File: config.mk
export PLATFORM = asap7
export DESIGN_NAME = load_store_unit
export DESIGN_NICKNAME = d
export VERILOG_FILES = /design/src/rtl/load_store_unit.sv
export SDC_FILE = /design/constraint.sdc
export NUM_CORES = 1
export LEC_CHECK = 0
export BUFFER_PORTS_ARGS = -buffer_cell BUFx4_ASAP7_75t_R
export CORE_MARGIN = 1
export CORE_UTILIZATION = 30
export CORNER = BC
export DETAILED_ROUTE_END_ITERATION = 12
export PLACE_DENSITY = 0.54
export SLEW_MARGIN = 20
export SYNTH_ARGS = -nofsm -noshare
export SYNTH_HDL_FRONTEND = slang
export SYNTH_SLANG_ARGS = --single-unit
File: constraint.sdc
# times in ps, capacitances in fF
create_clock -name clk -period 230 [get_ports clk]
set_input_delay 11.5 -clock clk [delete_from_list [all_inputs] [get_ports clk]]
set_output_delay 11.5 -clock clk [all_outputs]
set_load 1 [all_outputs]
File: src/rtl/load_store_unit.sv
// Load/store unit: drives a req/gnt/rvalid data-memory port, aligns store lanes, extends loads, aborts on timeout.
// Optional macro LSU_MISALIGN_TRAP_EN adds misalign_err and traps misaligned half/word accesses.
module load_store_unit #(
    parameter int DATA_WIDTH     = 32,
    parameter int ADDR_WIDTH     = 32,
    parameter int TIMEOUT_CYCLES = 255
) (
    input  logic                  clk,
    input  logic                  reset,
    input  logic                  in_valid,
    input  logic [ADDR_WIDTH-1:0] in_alu_out_m,
    input  logic [DATA_WIDTH-1:0] write_data_mem,
    input  logic                  mem_write_m,
    input  logic [1:0]            mem_size_m,
    input  logic                  mem_unsigned_m,
    output logic                  stall_out,
    output logic [DATA_WIDTH-1:0] load_data,
    output logic                  load_valid,
    output logic                  bus_req,
    output logic                  bus_we,
    output logic [ADDR_WIDTH-1:0] bus_addr,
    output logic [DATA_WIDTH-1:0] bus_wdata,
    output logic [3:0]            bus_be,
    input  logic                  bus_gnt,
    input  logic                  bus_rvalid,
    input  logic [DATA_WIDTH-1:0] bus_rdata,
    output logic                  bus_err
`ifdef LSU_MISALIGN_TRAP_EN
    ,
    output logic                  misalign_err
`endif
);

    localparam logic [1:0] IDLE = 2'd0;
    localparam logic [1:0] REQ  = 2'd1;
    localparam logic [1:0] WAIT = 2'd2;
    localparam logic [1:0] DONE = 2'd3;

    localparam logic [7:0] TMO_LAST = 8'(TIMEOUT_CYCLES - 1);

    logic [1:0] state;
    logic [7:0] tmo_cnt;
    logic [1:0] size_q;
    logic [1:0] off_q;
    logic       uns_q;
    logic       timed_out;

    function automatic logic [3:0] lane_be(input logic [1:0] size, input logic [1:0] off);
        case (size)
            2'b00:   lane_be = 4'b0001 << off;
            2'b01:   lane_be = off[1] ? 4'b1100 : 4'b0011;
            default: lane_be = 4'b1111;
        endcase
    endfunction

    function automatic logic [DATA_WIDTH-1:0] align_wdata(input logic [1:0] size,
                                                          input logic [DATA_WIDTH-1:0] data);
        case (size)
            2'b00:   align_wdata = {4{data[7:0]}};
            2'b01:   align_wdata = {2{data[15:0]}};
            default: align_wdata = data;
        endcase
    endfunction

    function automatic logic [DATA_WIDTH-1:0] extract_load(input logic [1:0] size,
                                                           input logic [1:0] off,
                                                           input logic uns,
                                                           input logic [DATA_WIDTH-1:0] rdata);
        logic [7:0]  b;
        logic [15:0] h;
        b = rdata[{off, 3'b000} +: 8];
        h = rdata[{off[1], 4'b0000} +: 16];
        case (size)
            2'b00:   extract_load = {{24{~uns & b[7]}}, b};
            2'b01:   extract_load = {{16{~uns & h[15]}}, h};
            default: extract_load = rdata;
        endcase
    endfunction

`ifdef LSU_MISALIGN_TRAP_EN
    function automatic logic is_misaligned(input logic [1:0] size, input logic [1:0] off);
        case (size)
            2'b00:   is_misaligned = 1'b0;
            2'b01:   is_misaligned = off[0];
            default: is_misaligned = |off;
        endcase
    endfunction
`endif

    always_comb begin
        stall_out = (state == IDLE && in_valid) || state == REQ || state == WAIT;
        timed_out = (tmo_cnt >= TMO_LAST);
    end

    always_ff @(posedge clk) begin
        if (!reset) begin
            state      <= IDLE;
            tmo_cnt    <= '0;
            size_q     <= '0;
            off_q      <= '0;
            uns_q      <= 1'b0;
            load_data  <= '0;
            load_valid <= 1'b0;
            bus_req    <= 1'b0;
            bus_we     <= 1'b0;
            bus_addr   <= '0;
            bus_wdata  <= '0;
            bus_be     <= '0;
            bus_err    <= 1'b0;
`ifdef LSU_MISALIGN_TRAP_EN
            misalign_err <= 1'b0;
`endif
        end else begin
            // Status outputs are single-cycle pulses unless re-armed below.
            load_valid <= 1'b0;
            bus_err    <= 1'b0;
`ifdef LSU_MISALIGN_TRAP_EN
            misalign_err <= 1'b0;
`endif
            case (state)
                IDLE: begin
                    tmo_cnt <= '0;
                    if (in_valid) begin
                        bus_addr  <= {in_alu_out_m[ADDR_WIDTH-1:2], 2'b00};
                        bus_we    <= mem_write_m;
                        bus_be    <= lane_be(mem_size_m, in_alu_out_m[1:0]);
                        bus_wdata <= align_wdata(mem_size_m, write_data_mem);
                        size_q    <= mem_size_m;
                        off_q     <= in_alu_out_m[1:0];
                        uns_q     <= mem_unsigned_m;
`ifdef LSU_MISALIGN_TRAP_EN
                        if (is_misaligned(mem_size_m, in_alu_out_m[1:0])) begin
                            misalign_err <= 1'b1;
                            load_data    <= '0;
                            load_valid   <= ~mem_write_m;
                            state        <= DONE;
                        end else begin
                            bus_req <= 1'b1;
                            state   <= REQ;
                        end
`else
                        bus_req <= 1'b1;
                        state   <= REQ;
`endif
                    end
                end
                REQ: begin
                    // The counter keeps running into WAIT so the budget covers REQ+WAIT together.
                    if (bus_gnt) begin
                        bus_req <= 1'b0;
                        tmo_cnt <= tmo_cnt + 8'd1;
                        state   <= bus_we ? DONE : WAIT;
                    end else if (timed_out) begin
                        bus_req    <= 1'b0;
                        bus_err    <= 1'b1;
                        load_data  <= '0;
                        load_valid <= ~bus_we;
                        state      <= DONE;
                    end else begin
                        tmo_cnt <= tmo_cnt + 8'd1;
                    end
                end
                WAIT: begin
                    if (bus_rvalid) begin
                        load_data  <= extract_load(size_q, off_q, uns_q, bus_rdata);
                        load_valid <= 1'b1;
                        state      <= DONE;
                    end else if (timed_out) begin
                        bus_err    <= 1'b1;
                        load_data  <= '0;
                        load_valid <= 1'b1;
                        state      <= DONE;
                    end else begin
                        tmo_cnt <= tmo_cnt + 8'd1;
                    end
                end
                default: begin
                    tmo_cnt <= '0;
                    state   <= IDLE;
                end
            endcase
        end
    end

endmodule

======== Word-level counts from Yosys, hierarchy flattened ========
Cells that the tools add are included.
storage, ports and cells
  register bits ........................... 117
  input bits .............................. 105
cells by class
  bitwise operators ....................... 4
  add/sub/neg operators ................... 1
  equality and inequality tests ........... 8
  muxes and demuxes ....................... 30
  shift operators ......................... 3
  reductions and logical operators ........ 11
  magnitude comparators ................... 1
operator list
  cell                                             count
  one-hot mux 32 bit (2 select lines)              3
  2-to-1 mux 32 bit                                3
  variable part select 32 x 6 -> 16 bit            1
  variable part select 32 x 6 -> 8 bit             1
  2-to-1 mux 8 bit                                 3
  one-hot mux 8 bit (2 select lines)               1
  2-to-1 mux 1 bit                                 10
  adder 8 x 1 -> 8 bit, second input constant      1
  >= comparator 8 bit, second input constant       1
  2-to-1 mux 2 bit                                 4
  one-hot mux 4 bit (2 select lines)               1
  == test 2 x 1 -> 1 bit, second input constant    3
  logical NOT 2 bit                                3
  != test 2 bit, second input constant             3
  one-hot mux 1 bit (2 select lines)               3
  one-hot mux 2 bit (3 select lines)               1
  2-to-1 mux 4 bit                                 1
  AND reduction 2 bit                              2
  nonzero test 2 bit                               2
  left shift 1 x 2 -> 4 bit, first input constant  1
  != test 3 bit, second input constant             1
  AND reduction 3 bit                              1
  AND 1 bit                                        2
  == test 2 bit, second input constant             1
  other kinds (3)                                  5

======== Longest topological paths before layout ========
Gate-level depths: netlist of run 1.
  depth after elaboration ................. 5
  gate-level depth with buffers ........... 9
  mapped depth without buffers ............ 5

======== Least setup slack after synthesis of run 1 ========
No wires, ideal clock.
  path kind ............................... register to register
  start point ............................. reg size_q[0]
  end point ............................... reg load_data[29]
  period minus slack after synthesis ...... 191.4 ps
  stages on the path, launching flop included .. 7
  data arrival time ....................... 178.0 ps
  data required time ...................... 216.6 ps
  path slack .............................. 38.6 ps
  path buffers ............................ 1
  library setup time ...................... 13.4 ps
  cells stage by stage .................... DFFHQNx1 -> AND2x2 -> OA211x2 -> OR4x2 -> BUFx3 -> OA21x2 -> OAI22x1
between the ends
  word-level cells in the longest chain between the ends .. 4
  elaborated cells on any way between the ends .. 5
  those cells by class .................... eq/ne: 1; mux: 3; reduce/logical: 1
ends and longest elaborated chain
  element                                                      RTL line  source
  from (decl)                                                  43        logic [1:0] size_q;
  from (signal assigned)                                       128       size_q <= mem_size_m;
  == test 2 x 1 -> 1 bit or logical NOT 2 bit (tied branches)  73        case (size)
  one-hot mux 32 bit (2 select lines) (*)                      73
  2-to-1 mux 32 bit (*)                                        164       if (bus_rvalid) begin
  one-hot mux 32 bit (2 select lines) (*)                      120       case (state)
  to (signal assigned)                                         165       load_data <= extract_load(size_q, off_q, uns_q, bus_rdata);
  to (decl)                                                    17        output logic [DATA_WIDTH-1:0] load_data,
Mark *: on every way between the ends. The rest lies on a longest branch, timed or not.
A chain may end at the register's enable or synchronous reset.

======== Final worst setup path of run 1 ========
  start point ............................. reg state[1]
  end point ............................... out stall_out
between the ends
  word-level cells in the longest chain between the ends .. 4
  elaborated cells on any way between the ends .. 6
  those cells by class .................... eq/ne: 2; reduce/logical: 4
ends and longest elaborated chain
  element                 RTL line  source
  from (decl)             41        logic [1:0] state;
  from (signal assigned)  152       state <= bus_we ? DONE : WAIT;
  logical NOT 2 bit       91        stall_out = (state == IDLE && in_valid) || state == REQ || state == WAIT;
  logical AND 1 bit       91
  logical OR 1 bit        91
  logical OR 1 bit (*)    91
  to (decl)               16        output logic stall_out,
Marks and branches as above.

==> results.tsv, run 1 <==
stage	metric	value	unit
min_path	hold-path-endpoint	bus_wdata[2]	
detailed_routing	wl_per_cell	1.96	um
min_path	hold_class	input port to register	
pwr	finalPower	2.67	mW
detailed_routing	dr_wl_m4	274	um
clock_tree	htreeDepth	4	
layout	final_util	46.0	%
clock_tree	cts_root_buf	BUFx4	
worst_setup_path	startpoint_type	register	
sta	min_period	220	ps
floorplan	rows	61	
worst_setup_path	worstPathRequired	219	ps
sta	drv_slew	0	
place	dpl-instance-area	106	um2
layout	syn_to_final_growth	50.6	%
sta	setup_viol_count_final	0	
place	gp_congestion	0.548	
detailed_routing	drc	0	
clock_tree	cts_setup_buffers	0	
sta	rsz0062_at_grt	no	
worst_setup_path	slowest_stage	DFFHQNx2	
place	dp_hpwl	1600	um
yosys	synthDistinctLibCells	31	
sta	clock.fmax	4.54	GHz
worst_setup_path	cp.arrival	209	ps
sta	setup_ws	9.54	ps
run	drv_cap	0	
layout	final_area	126	um2
pwr	leakage	82.8	nW
detailed_routing	dr.pass1.iters	4	
place	place_ws	23.7	ps
clock_tree	clk_path_buf_depth	2	
sta	tns	0	ps
sta	max-slew-margin-rel	69.6	%
grt	grt_max_degree	57	
clock_tree	clk_latency	61	ps
floorplan	ios	210	
pwr	vdd_ir_drop_max	0.00583	V
yosys	yosys-top-cells-count	136 x INVx1, 117 x DFFHQNx1, 84 x OA211x2, 56 x OA21x2, 54 x OR3x1	
pwr	powerDensity	21200	nW/um2
grt	gr-total-overflow	0	
worst_setup_path	worstRegToRegCells	6	
worst_setup_path	crit_chain	AND3x2 -> BUFx3 -> OR2x2 -> BUFx4	
sta	hold_slack	1.72	ps
worst_setup_path	crit_path_max_incr_delay	55	ps
yosys	synth_ff_type	DFFHQNx1	
place	port-buffer-count	207	
detailed_routing	ant_nets	0	
clock_tree	clkSinkCount	117	
yosys	netlist_area	83.6	um2
worst_setup_path	timing.rr.end	load_data[9]	
yosys	synth_top_cell_area_share	40.8	%
clock_tree	cts_tree	done	
floorplan	initial_core_util	30.5	%
floorplan	die-area	350	um2
detailed_routing	wl_m2	953	um
outcome	status	finished, final reports clean	
layout	finalNonFillerCells	1191	
grt	track_usage	8.12	%
floorplan	die-width	18.7	um
layout	final_layout_size_suffix_gt1_share	59.2	%
sta	hold_violations	0	
grt	grt_pass1_vias	7265	
yosys	syn_area_per_cell	0.123	um2
min_path	worstHoldStart	write_data_mem[2]	
worst_setup_path	endpoint_kind	output port	
detailed_routing	drtIter0Drc	187	
yosys	yosysMostFrequentCell	INVx1	
clock_tree	cts_buffers	17	
yosys	async_flop_share	0	%
min_path	holdPathStages	4	
clock_tree	clkTransAtPathRegs	11	ps
yosys	synth_area_leader_cell	DFFHQNx1	
yosys	yosysSeqAreaShare	40.8	%
layout	fillers	1394	
sta	skew	3.77	ps
worst_setup_path	reg2reg_from	state[1]	
detailed_routing	vias	7380	
worst_setup_path	reg2reg_setup_slack	16	ps
layout	nets	1161	
detailed_routing	drt_wl_total	2340	um
place	dp_cells	974	
sta	worst_pin_slew	97.2	ps
sta	finalCritPeriodShare	95.9	%
yosys	yosysWarnings	1	
worst_setup_path	crit_fanout	20	
floorplan	design.core.area	274	um2
detailed_routing	wl_m3	1030	um
layout	n_antenna_cell	0	
yosys	syn_inst	679	
yosys	netlist_top_cells_area	DFFHQNx1 41%, OA211x2 12%, INVx1 7.1%	
yosys	ys_seq_elements	117	
detailed_routing	vias_per_cell	6.20	
floorplan	fp.dieH	18.7	um
grt	grt_pass1_wl	3620	um
worst_setup_path	worstSetupPathType	register to output port	
## layer usage
layer | vias to the layer above | GRT usage, % | share of wire, %
M7 | - | 0 | 0
M6 | 0 | 0 | 0
M5 | 0 | 2.05 | 3.5
M4 | 109 | 4.62 | 12
M3 | 417 | 14.9 | 44
M2 | 3795 | 18.5 | 41
M1 | 3059 | - | -
## layout by cell type (no fill, tap or decap), drive strengths merged, types with 2 or more instances in the layout
cell and n:
AND3 4, AND2 29, INV 141, OR4 3, AO32 7, NAND2 18, OR3 54, AO21 37
AOI22 2, TIELO 2, AND5 2, NOR2 13, OA211 84, AO221 9, DFFHQN 117, OR2 15
OAI21 12, OA21 56, OAI22 24, BUF 436
## worst max-delay path by stage
stage / endpoint / slack (ps) / from / depth (start not counted)
2_1_floorplan: load_data[29] / 39 / size_q[0] / 6
6_report: stall_out / 10 / state[1] / 4
3_3_place_gp: load_data[9] / 28 / state[1] / 5
3_5_place_dp: load_data[10] / 24 / state[1] / 5
5_1_grt: stall_out / 0.8 / state[1] / 4
4_1_cts: stall_out / 1 / state[0] / 4
## power by group
part | switching (mW) | internal, mW | total, mW
sequential | 0.0255 | 0.846 | 0.872
clock | 0.360 | 0.819 | 1.18
combinational | 0.250 | 0.367 | 0.617
## cell families (layout without fill, tap and decap cells)
| kind of cell | Yosys count | count (layout) | synth area share [%] |
|---|---|---|---|
| AO/OA/AOI/OAI | 234 | 234 | 31.9 |
| buffers and inverters | 188 | 577 | 12.5 |
| AND/OR/NAND/NOR | 138 | 138 | 14.6 |
| flip-flops | 117 | 117 | 40.8 |
| other | 1 | 2 | 0.0523 |
| XOR/XNOR | 1 | 1 | 0.192 |
## sequential cells by signal, summed over array words and instances, names as in the netlist, 2 cells and up
| signal | flops |
|---|---|
| load_data | 32 |
| off_q | 2 |
| bus_be | 4 |
| size_q | 2 |
| tmo_cnt | 8 |
| bus_addr | 30 |
| state | 2 |
| bus_wdata | 32 |
## final cells by class
cell class | count | area (um2) | share of cell area (%)
Multi-Input combinational cell | 373 | 39.1 | 31.0
Timing Repair Buffer | 408 | 36.2 | 28.7
Sequential cell | 117 | 34.1 | 27.1
Clock buffer | 28 | 6.52 | 5.18
Inverter | 137 | 6.01 | 4.77
Tap cell | 122 | 3.56 | 2.83
Clock inverter | 4 | 0.365 | 0.289
Tie cell | 2 | 0.0875 | 0.0695
## repair_timing
action / in CTS / in global routing
setup endpoints to repair: 1 / 1
hold endpoints to repair: 106 / 5
hold buffers: 180 / 5
resized for setup: 1 / 1
cloned: 0 / 0
## worst max-delay path, delay by kind of cell (launching register included)
family / cells / cell delay, ps
buf+inv: 2 / 42
flops: 1 / 55
simple gates: 2 / 49
(Power assumes the default switching activity.)
==> run 2, diff against run 1 <==
--- a/config.mk
+++ b/config.mk
@@ -5,12 +5,12 @@
 export SDC_FILE = /design/constraint.sdc
 export NUM_CORES = 1
 export LEC_CHECK = 0
-export BUFFER_PORTS_ARGS = -buffer_cell BUFx4_ASAP7_75t_R
 export CORE_MARGIN = 1
 export CORE_UTILIZATION = 30
 export CORNER = BC
 export DETAILED_ROUTE_END_ITERATION = 12
-export PLACE_DENSITY = 0.54
+export DONT_BUFFER_PORTS = 1
+export PLACE_DENSITY = 0.47
 export SLEW_MARGIN = 20
 export SYNTH_ARGS = -nofsm -noshare
 export SYNTH_HDL_FRONTEND = slang
==> run 2 against run 1 <==
Against the previous run: sequential power barely moved; sequential share of layout area rose by 2.5 points; count of clock-buffer cells in the layout fell by 5; flip-flop and latch count did not move; routed wire length rose by 3.0%; global-route usage fell by 0.36 points; maximum frequency fell by 0.29%; clock skew fell by 0.20 ps; first-iteration DRC count rose by 17%; highest routed layer unchanged.
==> results.tsv, run 2 (same netlist as run 1, synthesis figures left out) <==
stage	metric	value	unit
detailed_routing	drtIter0Drc	219	
worst_setup_path	startpoint_type	register	
pwr	switching_share	26.6	%
pwr	internal_power	1.86	mW
detailed_routing	wl_m2	876	um
place	dp_cells	766	
clock_tree	clk_path_buf_depth	2	
place	place_ws	19.7	ps
worst_setup_path	cp.arrival	274	ps
pwr	p_seq_share	34.4	%
place	gp_congestion	0.563	
sta	rsz0062_at_grt	no	
sta	max-slew-margin-rel	38.7	%
layout	n_antenna_cell	0	
worst_setup_path	worstPathRequired	283	ps
sta	min_period	221	ps
detailed_routing	wl_m3	1120	um
detailed_routing	drt_wl_total	2410	um
sta	finalCritPeriodShare	96.1	%
sta	worst_pin_slew	196	ps
clock_tree	cts_tree	done	
clock_tree	cts_buffers	17	
detailed_routing	vias	7518	
clock_tree	clk_latency	62	ps
layout	final_common_cell	BUFx2	
worst_setup_path	reg2reg_setup_slack	9	ps
worst_setup_path	crit_buf_inv	4	
sta	hold_violations	0	
grt	grt_max_degree	89	
worst_setup_path	reg2reg_from	state[1]	
detailed_routing	vias_per_cell	6.61	
sta	skew	3.57	ps
layout	fillers	1394	
grt	track_usage	7.76	%
grt	grt_pass1_wl	3410	um
grt	grt_pass1_vias	6495	
grt	gr-total-overflow	0	
worst_setup_path	cp_num_cells	8	
worst_setup_path	crit_chain	INVx2 -> AND3x1 -> BUFx3 -> AND2x2 -> OAI21x1 -> BUFx2 -> OAI22x1 -> BUFx2	
worst_setup_path	slowest_stage	DFFHQNx2	
place	dp_hpwl	1580	um
worst_setup_path	path_delay_family	buffers and inverters	
outcome	status	finished, final reports clean	
worst_setup_path	crit_fanout	15	
worst_setup_path	critPathLaunch	state[1]	
layout	largest_registers	bus_wdata (32), load_data (32), bus_addr (30)	
floorplan	design.core.area	274	um2
layout	final_layout_size_suffix_gt1_share	57.2	%
floorplan	ios	210	
worst_setup_path	worstSetupPathType	register to register	
sta	setup_ws	8.90	ps
clock_tree	clkTransAtPathRegs	11	ps
detailed_routing	dr_wl_m4	299	um
sta	hold_slack	0.684	ps
worst_setup_path	cp-endpoint	load_data[8]	
pwr	pwr-share-clk	42.7	%
sta	clock.fmax	4.52	GHz
detailed_routing	dr.pass1.iters	4	
sta	tns	0	ps
run	drv_cap	0	
worst_setup_path	crit_path_max_incr_delay	57	ps
clock_tree	cts_root_buf	BUFx4	
sta	setup_viol_count_final	0	
pwr	vdd_ir_drop_max	0.00907	V
floorplan	rows	61	
layout	final_area	115	um2
sta	drv_slew	0	
floorplan	fp.dieH	18.7	um
detailed_routing	ant_nets	0	
min_path	hold_class	input port to register	
layout	syn_to_final_growth	38.0	%
clock_tree	htreeDepth	4	
floorplan	die-width	18.7	um
clock_tree	clkSinkCount	117	
detailed_routing	drc	0	
worst_setup_path	worstRegToRegCells	8	
layout	nets	1108	
pwr	leakage	74.4	nW
floorplan	die-area	350	um2
detailed_routing	wl_per_cell	2.12	um
layout	final_cell_mix	340 x BUFx2, 136 x INVx1, 114 x DFFHQNx1, 84 x OA211x2, 56 x OA21x2	
place	dpl-instance-area	84.3	um2
layout	finalNonFillerCells	1138	
pwr	p_switching	675	uW
worst_setup_path	timing.rr.end	load_data[8]	
pwr	finalPower	2.54	mW
layout	final_util	42.1	%
pwr	pwr-share-comb	22.9	%
min_path	worstHoldStart	bus_rvalid	
place	port-buffer-count	0	
worst_setup_path	crit_top_cell	BUFx2	
pwr	powerDensity	22000	nW/um2
worst_setup_path	endpoint_kind	register	
floorplan	initial_core_util	30.5	%
[run 2: changes by cell type in the layout (fill, tap and decap cells not counted), moves of 2 or more]
cell and delta:
BUFx2 +153, BUFx12 -3, INVx5 +2, INVx6 +2, BUFx4 -207
[run 2: power by group through the flow]
stage / Sequential [mW] / Clock (mW) / Combinational (mW)
after detailed placement: 0.895 / 0 / 0.383
after global routing: 0.876 / 1.12 / 0.606
after CTS: 0.873 / 1.09 / 0.487
final: 0.873 / 1.08 / 0.581
after floorplan: 0.888 / 0 / 0.375
after global placement: 0.895 / 0 / 0.380
[run 2: area by class of cell]
cell class,instances,area (um2),share of cell area [%]
Clock inverter,9,0.875,0.758
Tie cell,2,0.0875,0.0758
Inverter,137,6.01,5.20
Clock buffer,23,5.35,4.64
Tap cell,122,3.56,3.08
Timing Repair Buffer,355,26.2,22.7
Multi-Input combinational cell,373,39.2,33.9
Sequential cell,117,34.2,29.6
[run 2: worst register-to-register path, stage delays in order (launching register included)]
cell      delay, ps
DFFHQNx2         57
INVx2            13
AND3x1           21
BUFx3            24
AND2x2           41
OAI21x1          14
BUFx2            17
OAI22x1          10
BUFx2            16
[run 2: repair_timing]
| action | in CTS | in global routing |
|---|---|---|
| resized for setup | 1 | 3 |
| hold buffers | 161 | 179 |
| setup endpoints to repair | 1 | 9 |
| hold endpoints to repair | 117 | 81 |
| setup buffers | 0 | 0 |
[run 2: worst min path at each step]
stage,slack (ps),cells past startpoint,endpoint
after CTS,-33,3,load_data[11]
after floorplan,16,2,load_data[10]
final,0.7,4,tmo_cnt[1]
after global routing,0.3,4,tmo_cnt[7]
after detailed placement,17,2,load_data[8]
after global placement,17,2,load_data[8]
[run 2: per-layer routing]
metal  up-vias  share of wire (%)  track usage, %
M1        2953                  -               -
M2        3952                 36            16.3
M3         501                 46            14.3
M4         112                 12            4.88
M5           0                4.9            3.01
M6           0                  0               0
M7           -                  0               0
